File: src/rtl/encrypt_multi.sv
// Iterative DES encrypt/decrypt engine, UNROLL rounds per clock; ENCRYPT_MULTI_ZEROISE_EN clears secrets after each op.
// Latency: ack rises N_R/UNROLL + 2 edges after req is sampled high.
// Four-phase req/ack: result and ack hold in DONE until req is seen low; new ops start only from IDLE.
`ifndef N_R
`define N_R 16
`endif
`ifndef N_K
`define N_K 64
`endif
`ifndef N_B
`define N_B 64
`endif

module encrypt_multi #(
    parameter int UNROLL = 1
) (
    input  logic          clk,
    input  logic          rst,
    input  logic          req,
    output logic          ack,
    input  logic          dec,
    input  logic [`N_K-1:0] k,
    input  logic [`N_B-1:0] m,
    output logic [`N_B-1:0] c
);
    localparam int CYC = `N_R / UNROLL;

    if (!(UNROLL == 1 || UNROLL == 2 || UNROLL == 4 || UNROLL == 8 || UNROLL == 16)
        || (`N_R % UNROLL) != 0) begin : g_bad_unroll
        $error("encrypt_multi: UNROLL must be 1, 2, 4, 8 or 16 and divide N_R");
    end

    localparam logic [1:0] IDLE = 2'd0, LOAD = 2'd1, RUN = 2'd2, DONE = 2'd3;

    localparam int IP_T [64] = '{58,50,42,34,26,18,10,2, 60,52,44,36,28,20,12,4,
                                 62,54,46,38,30,22,14,6, 64,56,48,40,32,24,16,8,
                                 57,49,41,33,25,17,9,1,  59,51,43,35,27,19,11,3,
                                 61,53,45,37,29,21,13,5, 63,55,47,39,31,23,15,7};
    localparam int FP_T [64] = '{40,8,48,16,56,24,64,32, 39,7,47,15,55,23,63,31,
                                 38,6,46,14,54,22,62,30, 37,5,45,13,53,21,61,29,
                                 36,4,44,12,52,20,60,28, 35,3,43,11,51,19,59,27,
                                 34,2,42,10,50,18,58,26, 33,1,41,9,49,17,57,25};
    localparam int E_T [48] = '{32,1,2,3,4,5, 4,5,6,7,8,9, 8,9,10,11,12,13, 12,13,14,15,16,17,
                                16,17,18,19,20,21, 20,21,22,23,24,25, 24,25,26,27,28,29, 28,29,30,31,32,1};
    localparam int P_T [32] = '{16,7,20,21,29,12,28,17, 1,15,23,26,5,18,31,10,
                                2,8,24,14,32,27,3,9, 19,13,30,6,22,11,4,25};
    localparam int PC1_T [56] = '{57,49,41,33,25,17,9, 1,58,50,42,34,26,18, 10,2,59,51,43,35,27,
                                  19,11,3,60,52,44,36, 63,55,47,39,31,23,15, 7,62,54,46,38,30,22,
                                  14,6,61,53,45,37,29, 21,13,5,28,20,12,4};
    localparam int PC2_T [48] = '{14,17,11,24,1,5, 3,28,15,6,21,10, 23,19,12,4,26,8, 16,7,27,20,13,2,
                                  41,52,31,37,47,55, 30,40,51,45,33,48, 44,49,39,56,34,53, 46,42,50,36,29,32};
    localparam int SBOX [8][64] = '{
        '{14,4,13,1,2,15,11,8,3,10,6,12,5,9,0,7, 0,15,7,4,14,2,13,1,10,6,12,11,9,5,3,8,
          4,1,14,8,13,6,2,11,15,12,9,7,3,10,5,0, 15,12,8,2,4,9,1,7,5,11,3,14,10,0,6,13},
        '{15,1,8,14,6,11,3,4,9,7,2,13,12,0,5,10, 3,13,4,7,15,2,8,14,12,0,1,10,6,9,11,5,
          0,14,7,11,10,4,13,1,5,8,12,6,9,3,2,15, 13,8,10,1,3,15,4,2,11,6,7,12,0,5,14,9},
        '{10,0,9,14,6,3,15,5,1,13,12,7,11,4,2,8, 13,7,0,9,3,4,6,10,2,8,5,14,12,11,15,1,
          13,6,4,9,8,15,3,0,11,1,2,12,5,10,14,7, 1,10,13,0,6,9,8,7,4,15,14,3,11,5,2,12},
        '{7,13,14,3,0,6,9,10,1,2,8,5,11,12,4,15, 13,8,11,5,6,15,0,3,4,7,2,12,1,10,14,9,
          10,6,9,0,12,11,7,13,15,1,3,14,5,2,8,4, 3,15,0,6,10,1,13,8,9,4,5,11,12,7,2,14},
        '{2,12,4,1,7,10,11,6,8,5,3,15,13,0,14,9, 14,11,2,12,4,7,13,1,5,0,15,10,3,9,8,6,
          4,2,1,11,10,13,7,8,15,9,12,5,6,3,0,14, 11,8,12,7,1,14,2,13,6,15,0,9,10,4,5,3},
        '{12,1,10,15,9,2,6,8,0,13,3,4,14,7,5,11, 10,15,4,2,7,12,9,5,6,1,13,14,0,11,3,8,
          9,14,15,5,2,8,12,3,7,0,4,10,1,13,11,6, 4,3,2,12,9,5,15,10,11,14,1,7,6,0,8,13},
        '{4,11,2,14,15,0,8,13,3,12,9,7,5,10,6,1, 13,0,11,7,4,9,1,10,14,3,5,12,2,15,8,6,
          1,4,11,13,12,3,7,14,10,15,6,8,0,5,9,2, 6,11,13,8,1,4,10,7,9,5,0,15,14,2,3,12},
        '{13,2,8,4,6,15,11,1,10,9,3,14,5,0,12,7, 1,15,13,8,10,3,7,4,12,5,6,11,0,14,9,2,
          7,11,4,1,9,12,14,2,0,6,10,13,15,3,5,8, 2,1,14,7,4,10,8,13,15,12,9,0,3,5,6,11}};

    // Tables use DES bit numbering: bit 1 is the MSB of the source vector.
    function automatic logic [63:0] perm64(input logic [63:0] x, input logic fin);
        logic [63:0] r;
        for (int i = 0; i < 64; i++)
            r[6'(63-i)] = x[6'(64 - (fin ? FP_T[i] : IP_T[i]))];
        return r;
    endfunction

    function automatic logic [55:0] pc1(input logic [63:0] x);
        logic [55:0] r;
        for (int i = 0; i < 56; i++) r[6'(55-i)] = x[6'(64-PC1_T[i])];
        return r;
    endfunction

    function automatic logic [47:0] pc2(input logic [55:0] x);
        logic [47:0] r;
        for (int i = 0; i < 48; i++) r[6'(47-i)] = x[6'(56-PC2_T[i])];
        return r;
    endfunction

    function automatic logic [31:0] feistel(input logic [31:0] rr, input logic [47:0] sk);
        logic [47:0] x;
        logic [31:0] s;
        logic [31:0] p;
        logic [5:0]  b;
        for (int i = 0; i < 48; i++) x[6'(47-i)] = rr[5'(32-E_T[i])];
        x = x ^ sk;
        for (int i = 0; i < 8; i++) begin
            b = x[6'(42-6*i) +: 6];
            s[5'(28-4*i) +: 4] = 4'(SBOX[i][{b[5], b[0], b[4:1]}]);
        end
        for (int i = 0; i < 32; i++) p[5'(31-i)] = s[5'(32-P_T[i])];
        return p;
    endfunction

    function automatic logic two_shift(input int r);
        return !(r == 1 || r == 2 || r == 9 || r == 16);
    endfunction

    function automatic logic [55:0] rotl(input logic [55:0] x, input logic two);
        return two ? {x[53:28], x[55:54], x[25:0], x[27:26]}
                   : {x[54:28], x[55], x[26:0], x[27]};
    endfunction

    function automatic logic [55:0] rotr(input logic [55:0] x, input logic two);
        return two ? {x[29:28], x[55:30], x[1:0], x[27:2]}
                   : {x[28], x[55:29], x[0], x[27:1]};
    endfunction

    logic [1:0]  state;
    logic [3:0]  cnt;
    logic [63:0] kq, mq;
    logic        decq;
    logic [31:0] l_q, r_q, l_n, r_n;
    logic [55:0] cd_q, cd_n;

    // Decrypt walks the schedule backwards: the first round key is the unrotated PC1 output.
    always_comb begin
        int          idx;
        logic [31:0] tmp;
        l_n  = l_q;
        r_n  = r_q;
        cd_n = cd_q;
        for (int j = 0; j < UNROLL; j++) begin
            idx = int'(cnt) * UNROLL + j;
            if (!decq)          cd_n = rotl(cd_n, two_shift(idx + 1));
            else if (idx != 0)  cd_n = rotr(cd_n, two_shift(17 - idx));
            tmp = r_n;
            r_n = l_n ^ feistel(r_n, pc2(cd_n));
            l_n = tmp;
        end
    end

    always_ff @(posedge clk) begin
        if (rst) begin
            state <= IDLE;
            ack   <= 1'b0;
            c     <= '0;
            cnt   <= '0;
            kq    <= '0;
            mq    <= '0;
            decq  <= 1'b0;
            l_q   <= '0;
            r_q   <= '0;
            cd_q  <= '0;
        end else begin
            case (state)
                IDLE: begin
                    ack <= 1'b0;
                    if (req) begin
                        kq    <= k;
                        mq    <= m;
                        decq  <= dec;
                        state <= LOAD;
                    end
                end
                LOAD: begin
                    {l_q, r_q} <= perm64(mq, 1'b0);
                    cd_q       <= pc1(kq);
                    cnt        <= '0;
                    state      <= RUN;
                end
                RUN: begin
                    l_q  <= l_n;
                    r_q  <= r_n;
                    cd_q <= cd_n;
                    cnt  <= cnt + 4'd1;
                    if (cnt == 4'(CYC - 1)) state <= DONE;
                end
                default: begin
                    if (!ack) begin
                        c   <= perm64({r_q, l_q}, 1'b1);
                        ack <= 1'b1;
                    end else if (!req) begin
                        ack   <= 1'b0;
                        state <= IDLE;
`ifdef ENCRYPT_MULTI_ZEROISE_EN
                        c    <= '0;
                        kq   <= '0;
                        mq   <= '0;
                        decq <= 1'b0;
                        l_q  <= '0;
                        r_q  <= '0;
                        cd_q <= '0;
`endif
                    end
                end
            endcase
        end
    end
endmodule

File: config.mk
export PLATFORM = asap7
export DESIGN_NAME = encrypt_multi
export DESIGN_NICKNAME = d
export VERILOG_FILES = /design/src/rtl/encrypt_multi.sv
export SDC_FILE = /design/constraint.sdc
export NUM_CORES = 1
export LEC_CHECK = 0
export BUFFER_PORTS_ARGS = -buffer_cell BUFx2_ASAP7_75t_R
export CAP_MARGIN = 10
export CORE_ASPECT_RATIO = 1.25
export CORE_MARGIN = 1.2
export CORE_UTILIZATION = 61
export CORNER = WC
export DETAILED_ROUTE_END_ITERATION = 16
export PLACE_DENSITY = 0.88
export SLEW_MARGIN = 10
export SYNTH_ARGS = -nofsm -noshare
export SYNTH_HDL_FRONTEND = slang
export SYNTH_SLANG_ARGS = --single-unit
export TNS_END_PERCENT = 20
File: constraint.sdc
# times in ps, capacitances in fF
create_clock -name clk -period 2080 [get_ports clk]
set_input_delay 0 -clock clk [delete_from_list [all_inputs] [get_ports clk]]
set_output_delay 0 -clock clk [all_outputs]
set_load 10 [all_outputs]
-- Yosys cells after proc, flatten, opt, wreduce, memory -nomap -nowiden
Memory sizes are Yosys's and may differ from the RTL's.
Index checks and enable logic that the tools add are counted.
- register bits: 205
- latch bits: 0
- bits in writable memories: 0
- ROM bits: 8192
- input bits: 132
- output and inout port bits: 65
- logic and storage cells: 85
- memories: 4
- memories (name ; words ; width ; rd ports ; clocked after Yosys merged registers in ; wr ports ; line ; source):
    (no name shown) ; 64 ; 32 ; 1 ; 0 ; 0 ; 99 ; s[5'(28-4*i) +: 4] = 4'(SBOX[i][{b[5], b[0], b[4:1]}]);
    (no name shown) ; 64 ; 32 ; 1 ; 0 ; 0 ; 99 ;
    (no name shown) ; 64 ; 32 ; 1 ; 0 ; 0 ; 99 ;
    (no name shown) ; 64 ; 32 ; 1 ; 0 ; 0 ; 99 ;
- add/subtract/negate cells: 3
- $mul: 0
- divide/modulo/power cells: 0
- order comparisons: 4
- equality and inequality tests: 15
- shift operators: 0
- multiplexer cells: 24
- bitwise operators: 8
- reduce and logical (&&, ||, !) cells: 16
- operators by type and width (kind ; number):
    $mux W56 ; 4
    $pmux W56 S2 ; 1
    $pmux W32 S2 ; 1
    $mux W32 ; 1
    $reduce_bool A32 Y1 ; 1
    $xor A32 B32 Y32 ; 1
    $ge A7 B7 Y1 const B ; 4
    $not A6 Y7 ; 4
    $xor A24 B24 Y24 ; 1
    $mux W2 ; 6
    $mux W3 ; 4
    $mux W4 ; 2
    $pmux W4 S2 ; 1
    $eq A6 B2 Y1 const B ; 1
    $eq A6 B3 Y1 const B ; 1
    $eq A6 B5 Y1 const B ; 1
    $eq A6 B6 Y1 const B ; 1
    $logic_or A1 B1 Y1 ; 6
    $pmux W2 S3 ; 1
    $reduce_and A2 Y1 ; 3
    $sub A5 B4 Y6 const A ; 1
    $add A4 B1 Y5 const B ; 1
    $eq A5 B1 Y1 const B ; 1
    $eq A5 B2 Y1 const B ; 1
    other kinds (18) ; 21

-- Logic depth before layout (Yosys ltp)
Gate-level depths: netlist of the first run.
- depth in word-level cells: 15
- depth in mapped cells: 15
- mapped depth without buffers: 11

-- Worst setup path after synthesis of the first run
Ideal clock, no wire load.
- path type: flip-flop to flip-flop
- start point: register cnt[3]
- end point: register r_q[0], in the netlist l_n[0]
- setup time: 30.0 ps
- arrival time: 701.2 ps
- required time: 2050.0 ps
- path slack: 1348.8 ps
- stages on the path, launching flop included: 15
- buffers on the path: 3
- clock period less this slack: 731.2 ps
- cells stage by stage: DFFHQNx1 -> BUFx6f -> OR3x2 -> NOR2x1 -> BUFx2 -> AO221x1 -> OA222x2 -> XNOR2x2 -> BUFx3 -> OR4x1 -> AO21x1 -> OA211x2 -> OA211x2 -> XNOR2x1 -> OAI21x1
- longest elaborated chain between the ends: 15
- elaborated cells on any way between the ends: 29
- those cells by class: add/sub (2); order compare (1); eq/ne (8); mux (7); bitwise (3); reduce/logical (7); memory (1)
- ends and longest elaborated chain (element ; line ; source):
    start, declared ; 120 ; logic [3:0] cnt;
    start signal, assigned ; 176 ; cnt <= cnt + 4'd1;
    $sub A5 B4 Y6 ; 136 ; else if (idx != 0) cd_n = rotr(cd_n, two_shift(17 - idx));
    $eq A6 B2 Y1 or $eq A6 B3 Y1 (tied branches) ; 106 ; return !(r == 1 || r == 2 || r == 9 || r == 16);
    $logic_or A1 B1 Y1 (3 in series) ; 106 ;
    $mux W56 ; 115 ; return two ? {x[29:28], x[55:30], x[1:0], x[27:2]}
    $mux W56 ; 136 ;
    $mux W56 * ; 135 ; if (!decq) cd_n = rotl(cd_n, two_shift(idx + 1));
    $xor A24 B24 Y24 * ; 96 ; x = x ^ sk;
    $not A6 Y7 (implied by the code) * ; 99 ;
    $mem_v2 Z64 W32 or $ge A7 B7 Y1 (tied branches) ; -- ;
    $mux W4 (implied by the code) * (2 in series) ; 99 ;
    $xor A32 B32 Y32 * ; 138 ; r_n = l_n ^ feistel(r_n, pc2(cd_n));
    $pmux W32 S2 * ; 156 ; case (state)
    end signal, assigned ; 167 ; {l_q, r_q} <= perm64(mq, 1'b0);
    end signal, assigned ; 174 ; r_q <= r_n;
    end, declared ; 123 ; logic [31:0] l_q, r_q, l_n, r_n;
Every way passes the cells marked *; elsewhere a longest branch is shown, timed or not. The select of a mux whose other input is x is not followed.
A chain may end at the register's enable or synchronous reset.

-- Final worst setup path of the first run
- start point: register cnt[3]
- end point: register r_q[3], in the netlist l_n[3]
- longest elaborated chain between the ends: 15
- elaborated cells on any way between the ends: 29
- those cells by class: add/sub (2); order compare (1); eq/ne (8); mux (7); bitwise (3); reduce/logical (7); memory (1)
- ends and longest elaborated chain (element ; line):
    $sub A5 B4 Y6 ; 136
    $eq A6 B2 Y1 or $eq A6 B3 Y1 (tied branches) ; 106
    $logic_or A1 B1 Y1 (3 in series) ; 106
    $mux W56 ; 115
    $mux W56 ; 136
    $mux W56 * ; 135
    $xor A24 B24 Y24 * ; 96
    $not A6 Y7 (implied by the code) * ; 99
    $mem_v2 Z64 W32 or $ge A7 B7 Y1 (tied branches) ; --
    $mux W3 (implied by the code) * (2 in series) ; 99
    $xor A32 B32 Y32 * ; 138
    $pmux W32 S2 * ; 156
Marked as above.

==> results.yml, run 1 <==
timing:
  maxSlewViolCount: 0
  max_clock_freq_mhz: 963
  rsz0062_at_grt: "no"
  setup_violations: 0
  finalCritPeriodShare_pct: 49.9
  tightest_slew_ps: 278
  fin_ws_ps: 1041
  hold_violations: 0
  fin_skew_ps: 8.15
  setup_tns_ps: 0
  min_period_ps: 1039
  relSlewSlack_pct: 13.2
layout:
  layout-area-overhead-vs-synth_pct: 8.60
  diodes: 0
  final_nets: 1238
  final_cell_area_um2: 138
  drive_above_1_share_pct: 45.1
  fillCellCount: 767
power_and_ir_drop:
  p_sw_uw: 73.4
  combPwrFrac_pct: 34.4
  peakVddDrop_mv: 0.679
  p_per_area_nw_per_um2: 1450
  p_int_uw: 125
  leakage_nw: 1780
  clock_power_share_pct: 31.5
  power_frac_seq_pct: 34.1
  swShare_pct: 36.7
yosys:
  synth-simple-area-share_pct: 19.5
  synth_fa_ha_area_share_pct: 2.17
  synth_area_um2: 127
  synth_compound_area_share_pct: 31.5
  seq_area_frac_synth_pct: 27.5
  synth_flop_cell: "DFFHQNx1"
  ys_top_cells_by_area: "DFFHQNx1 28%, BUFx2 11%, OA211x2 10%"
  yosysUniqueCellTypes: 42
  yosys_warnings: 2
  synth-async-reset-ratio_pct: 0
  yosysTopAreaCell: "DFFHQNx1"
  yosysMostFrequentCell: "BUFx2"
  syn_area_per_cell_um2: 0.120
  synth-xor-area-share_pct: 4.65
  synth_comb_area_leader: "compound AO/OA/AOI/OAI gates"
  synth_top_area_share_pct: 27.5
  synthTopCellsByCount: "193 x BUFx2, 120 x DFFHQNx1, 113 x OA211x2"
  ys_ff_latch: 120
  syn-instance-count: 1063
cts:
  clk_latency_ps: 130
  clock-sinks: 120
  cts_hold_buf: 123
  cts_setup_buffers: 0
  cts_buffer_depth: 2
  cts_resized: 0
  htreeDepth: 4
  clk_pin_slew_ps: 25
  cts_buffers: 17
  cts-root-buf: "BUFx4"
  cts_tree: "built"
detailed_routing:
  antenna_left: 0
  vias: 10200
  via_per_inst: 8.27
  drt-pass1-iter-count: 4
  wire_per_inst_um: 2.50
  route.detailed.drc: 0
  wl_m3_um: 1660
  wl_m2_um: 879
  drt_iter0_drc: 365
  drt-total-wl_um: 3090
  m4_length_um: 414
worst_setup_path:
  regToRegStartpoint: "cnt[3]"
  cp-start-kind: "register"
  end_kind: "register"
  cp_data_required_time_ps: 2186
  path_class: "register to register"
  crit_path_start: "cnt[3]"
  timing.rr.end: "l_n[3]"
  worstPathArrival_ps: 1144
  rr_worst_depth: 13
  cp_max_fo: 29
  rrSetupSlack_ps: 1041
floorplan:
  io_pins: 197
  placementRows: 59
  die_w_um: 15.3
  chipHeight_um: 18.5
  initial_utilization_pct: 62.1
  dieArea_um2: 284
  core_um2: 205
global_routing:
  first_global_vias: 9016
  track_usage_pct: 12.9
  grt_pass1_wl_um: 4680
  grt_max_degree: 59
  overflow: 0
min_path:
  min_path_type: "primary input to register"
  min_to: "state[0]"
  hold_depth: 5
  hold_start: "req"
placement:
  gp_congestion: 0.608
  io_buffers: 48
  pre_cts_slack_ps: 1071
  place_area_um2: 122
  hpwl_um: 1710
run_status:
  status: "finished, final reports clean"
job:
  cap_violations: 0
[layer usage]
metal	share of wire (%)	track usage (%)
M2	28	25.6
M3	54	28.9
M4	13	3.57
M5	4.3	4.07
M6	0	0
M7	0	0
[power by group through the flow]
| stage | registers, mW | logic (mW) | clock network (mW) |
|---|---|---|---|
| 2_1_floorplan | 0.0672 | 0.0643 | 0 |
| 3_3_place_gp | 0.0695 | 0.0618 | 0 |
| 3_5_place_dp | 0.0696 | 0.0624 | 0 |
| 4_1_cts | 0.0678 | 0.0667 | 0.0625 |
| 5_1_grt | 0.0684 | 0.0708 | 0.0649 |
| 6_report | 0.0682 | 0.0688 | 0.0630 |
[state kept, by name, summed over array words and instances (netlist names)]
register,flops
ack,1
c,16
cd_q,28
cnt,4
decq,1
kq,12
l_n,20
l_q,20
mq,16
state,2
[layout by cell type (no fill, tap or decap), types with 25 or more instances in the layout]
cell,count
AND2x2,52
AND3x1,44
AO21x1,74
AO221x1,28
BUFx2,182
DFFHQNx1,117
INVx1,69
NAND2x1,100
OA211x2,113
OA21x2,30
OAI22x1,25
OR3x1,31
TIELOx1,48
[cell families after synthesis]
family | count (synthesis)
XOR/XNOR | 36
adder cells (fa/ha/maj) | 21
flip-flops | 120
other | 1
AO/OA/AOI/OAI | 332
AND/OR/NAND/NOR | 276
buffers and inverters | 277
[area by class of cell]
cell class / instances / area [um^2] / area share [%]
sequential: 120 / 35.0 / 25.4
tap: 118 / 3.44 / 2.49
clock buffer: 17 / 3.37 / 2.44
timing repair buffer: 183 / 13.4 / 9.67
tie: 48 / 2.10 / 1.52
clock inverter: 15 / 4.16 / 3.01
multi-input combinational: 665 / 73.5 / 53.2
inverter: 71 / 3.15 / 2.28
[how the worst max path moves through the flow]
stage              to  slack [ps]  depth (start not counted)
2_1_floorplan  l_n[0]        1349                         14
3_3_place_gp   l_n[3]        1075                         13
4_1_cts        l_n[3]        1065                         13
5_1_grt        l_n[3]        1028                         13
3_5_place_dp   l_n[3]        1071                         13
6_report       l_n[3]        1041                         13
[through the flow]
step	util, %	hold slack (ps)	instances	total power, mW
global route	67.5	1.87	1237	0.204
detailed placement	59.4	56.0	1082	0.132
finish	67.5	8.95	1237	0.200
floorplan	-	55.0	1110	0.132
CTS	67.5	3.01	1237	0.197
global placement	59.4	55.8	1082	0.131
[worst max-delay path, stage by stage, from the launching register on]
cell      delay, ps
DFFHQNx2         80
BUFx2           128
NOR2x1          129
OAI21x1         105
BUFx2            94
AO21x1           43
OA222x2         101
OR2x2            62
AO211x2          40
AND5x1           60
AO211x2          37
OA211x2          44
AND4x1           46
OR3x1            26
(Power assumes the default switching activity.)
==> inputs of run 2 (changes only) <==
- CORE_UTILIZATION: 61 -> 57
- PLACE_DENSITY: 0.88 -> 0.83
- clock period: 2080 -> 1030 ps (I/O delays scaled with it)
==> run 2 against run 1 <==
  * Design area fell by 0.54%
  * Power rose by 110%
  * Critical path depth is 2 lower
  * Die area increased by 6.0%
  * Critical endpoint unchanged
  * Flip-flop and latch count unchanged
==> results.yml, run 2 (synthesis results as in run 1) <==
run_status:
  status: "finished, final reports clean"
layout:
  layout_common_cells: "183 x BUFx2, 117 x DFFHQNx1, 113 x OA211x2, 100 x NAND2x1, 74 x AO21x1"
  largest_reg_flops: 28
  fillCellCount: 928
  diodes: 0
  final_common_cell: "BUFx2"
  final_nets: 1240
  top_register: "cd_q"
  drive_above_1_share_pct: 45.2
  layout-area-overhead-vs-synth_pct: 8.01
  final_cells: 1242
  fin_util_pct: 62.8
cts:
  htreeDepth: 4
  cts_tree: "built"
  cts-root-buf: "BUFx4"
  clk_pin_slew_ps: 23
  cts_hold_buf: 117
  cts_resized: 0
  cts_buffer_depth: 2
  clk_latency_ps: 128
  cts_setup_buffers: 0
  cts_buffers: 17
  clock-sinks: 120
detailed_routing:
  m4_length_um: 349
  drt-pass1-iter-count: 4
  wl_m3_um: 1600
  antenna_left: 0
  wl_m2_um: 909
  wire_per_inst_um: 2.38
  route.detailed.drc: 0
  drt_iter0_drc: 376
  drt-total-wl_um: 2950
  vias: 9921
  via_per_inst: 7.99
global_routing:
  overflow: 0
  grt_max_degree: 63
  first_global_vias: 8879
  grt_pass1_wl_um: 4570
  track_usage_pct: 11.7
worst_setup_path:
  cp_data_required_time_ps: 1150
  end_kind: "register"
  rrSetupSlack_ps: 138
  path_class: "register to register"
  crit_path_start: "cnt[0]"
  path_cells: "BUFx2 > NAND2x1 > OR3x1 > OA222x2 > XNOR2x1 > XNOR2x2 > OA211x2 > AO211x2 > OA211x2 > AND4x1 > OR3x1"
  timing.rr.end: "l_n[3]"
  crit_path_max_incr_delay_ps: 142
  slowest_stage: "DFFHQNx2"
  cp-start-kind: "register"
  regToRegStartpoint: "cnt[0]"
  cp_max_fo: 20
  rr_worst_depth: 11
  critPathCapture: "l_n[3]"
  worstPathArrival_ps: 1012
floorplan:
  chipHeight_um: 19.1
  placementRows: 61
  core_um2: 219
  dieArea_um2: 301
  die_w_um: 15.8
  io_pins: 197
  initial_utilization_pct: 58.1
timing:
  min_period_ps: 892
  timing.hold.ws_ps: 5.94
  tightest_slew_ps: 280
  rsz0062_at_grt: "no"
  hold_violations: 0
  maxSlewViolCount: 0
  max_clock_freq_mhz: 1120
  relSlewSlack_pct: 12.6
  fin_skew_ps: 8.56
  finalCritPeriodShare_pct: 86.6
  setup_tns_ps: 0
  setup_violations: 0
power_and_ir_drop:
  leakage_nw: 1810
  p_per_area_nw_per_um2: 3040
  total_power_uw: 418
  peakVddDrop_mv: 1.23
placement:
  hpwl_um: 1730
  place_inst: 1090
  io_buffers: 48
  gp_congestion: 0.609
min_path:
  min_path_type: "primary input to register"
job:
  cap_violations: 0
## run 2: changes by cell type in the layout (fill, tap and decap cells not counted), sizes merged
cell / delta
CKINVDC: -10
INV: +3
BUF: +8
## run 2: worst min-delay path by stage
| stage | slack (ps) | to | cells past startpoint | from |
|---|---|---|---|---|
| after floorplan | 55 | state[0] | 3 | req |
| after global placement | 56 | mq[3] | 2 | m[3] |
| after detailed placement | 56 | kq[2] | 2 | k[2] |
| after CTS | 0.1 | kq[17] | 5 | k[17] |
| after global routing | 0.5 | kq[25] | 5 | k[25] |
| final | 6 | kq[25] | 5 | k[25] |
## run 2: cell type report
type / count / area [um^2] / share of cell area, %
clock buffers: 23 / 5.53 / 4.02
clock inverters: 8 / 0.977 / 0.711
inverters: 71 / 3.15 / 2.29
multi-input cells: 665 / 73.5 / 53.5
flip-flops and latches: 120 / 35.0 / 25.5
well taps: 122 / 3.56 / 2.59
tie cells: 48 / 2.10 / 1.53
repair buffers: 185 / 13.5 / 9.84
## run 2: routing by layer
layer / share of wire (%) / track usage [%] / vias up
M7: 0 / 0 / -
M2: 31 / 24.0 / 5261
M5: 3.2 / 2.80 / 2
M6: 0 / 0 / 0
M3: 54 / 26.2 / 857
M4: 12 / 3.30 / 115
M1: - / - / 3686
## run 2: metrics by stage
| step | cell area (um^2) | worst slack (ps) |
|---|---|---|
| final | 137 | 138 |
| after global routing | 137 | 118 |
| after CTS | 137 | 150 |
| after detailed placement | 122 | 153 |
| after global placement | 122 | 153 |
| after floorplan | 129 | 299 |
## run 2: worst max-delay path: cells and delay by family, from the launching register on
kind	cells	cell delay, ps
AOI/OAI and AO/OA	4	258
xor gates and xnor gates	2	147
DFF	1	142
and+or+nand+nor	4	239
buffers and inverters	1	87
## run 2: where the power goes
| group | internal, mW | switching (mW) | total, mW |
|---|---|---|---|
| clock | 0.0940 | 0.0507 | 0.145 |
| combinational | 0.0636 | 0.0716 | 0.137 |
| sequential | 0.124 | 0.0121 | 0.137 |
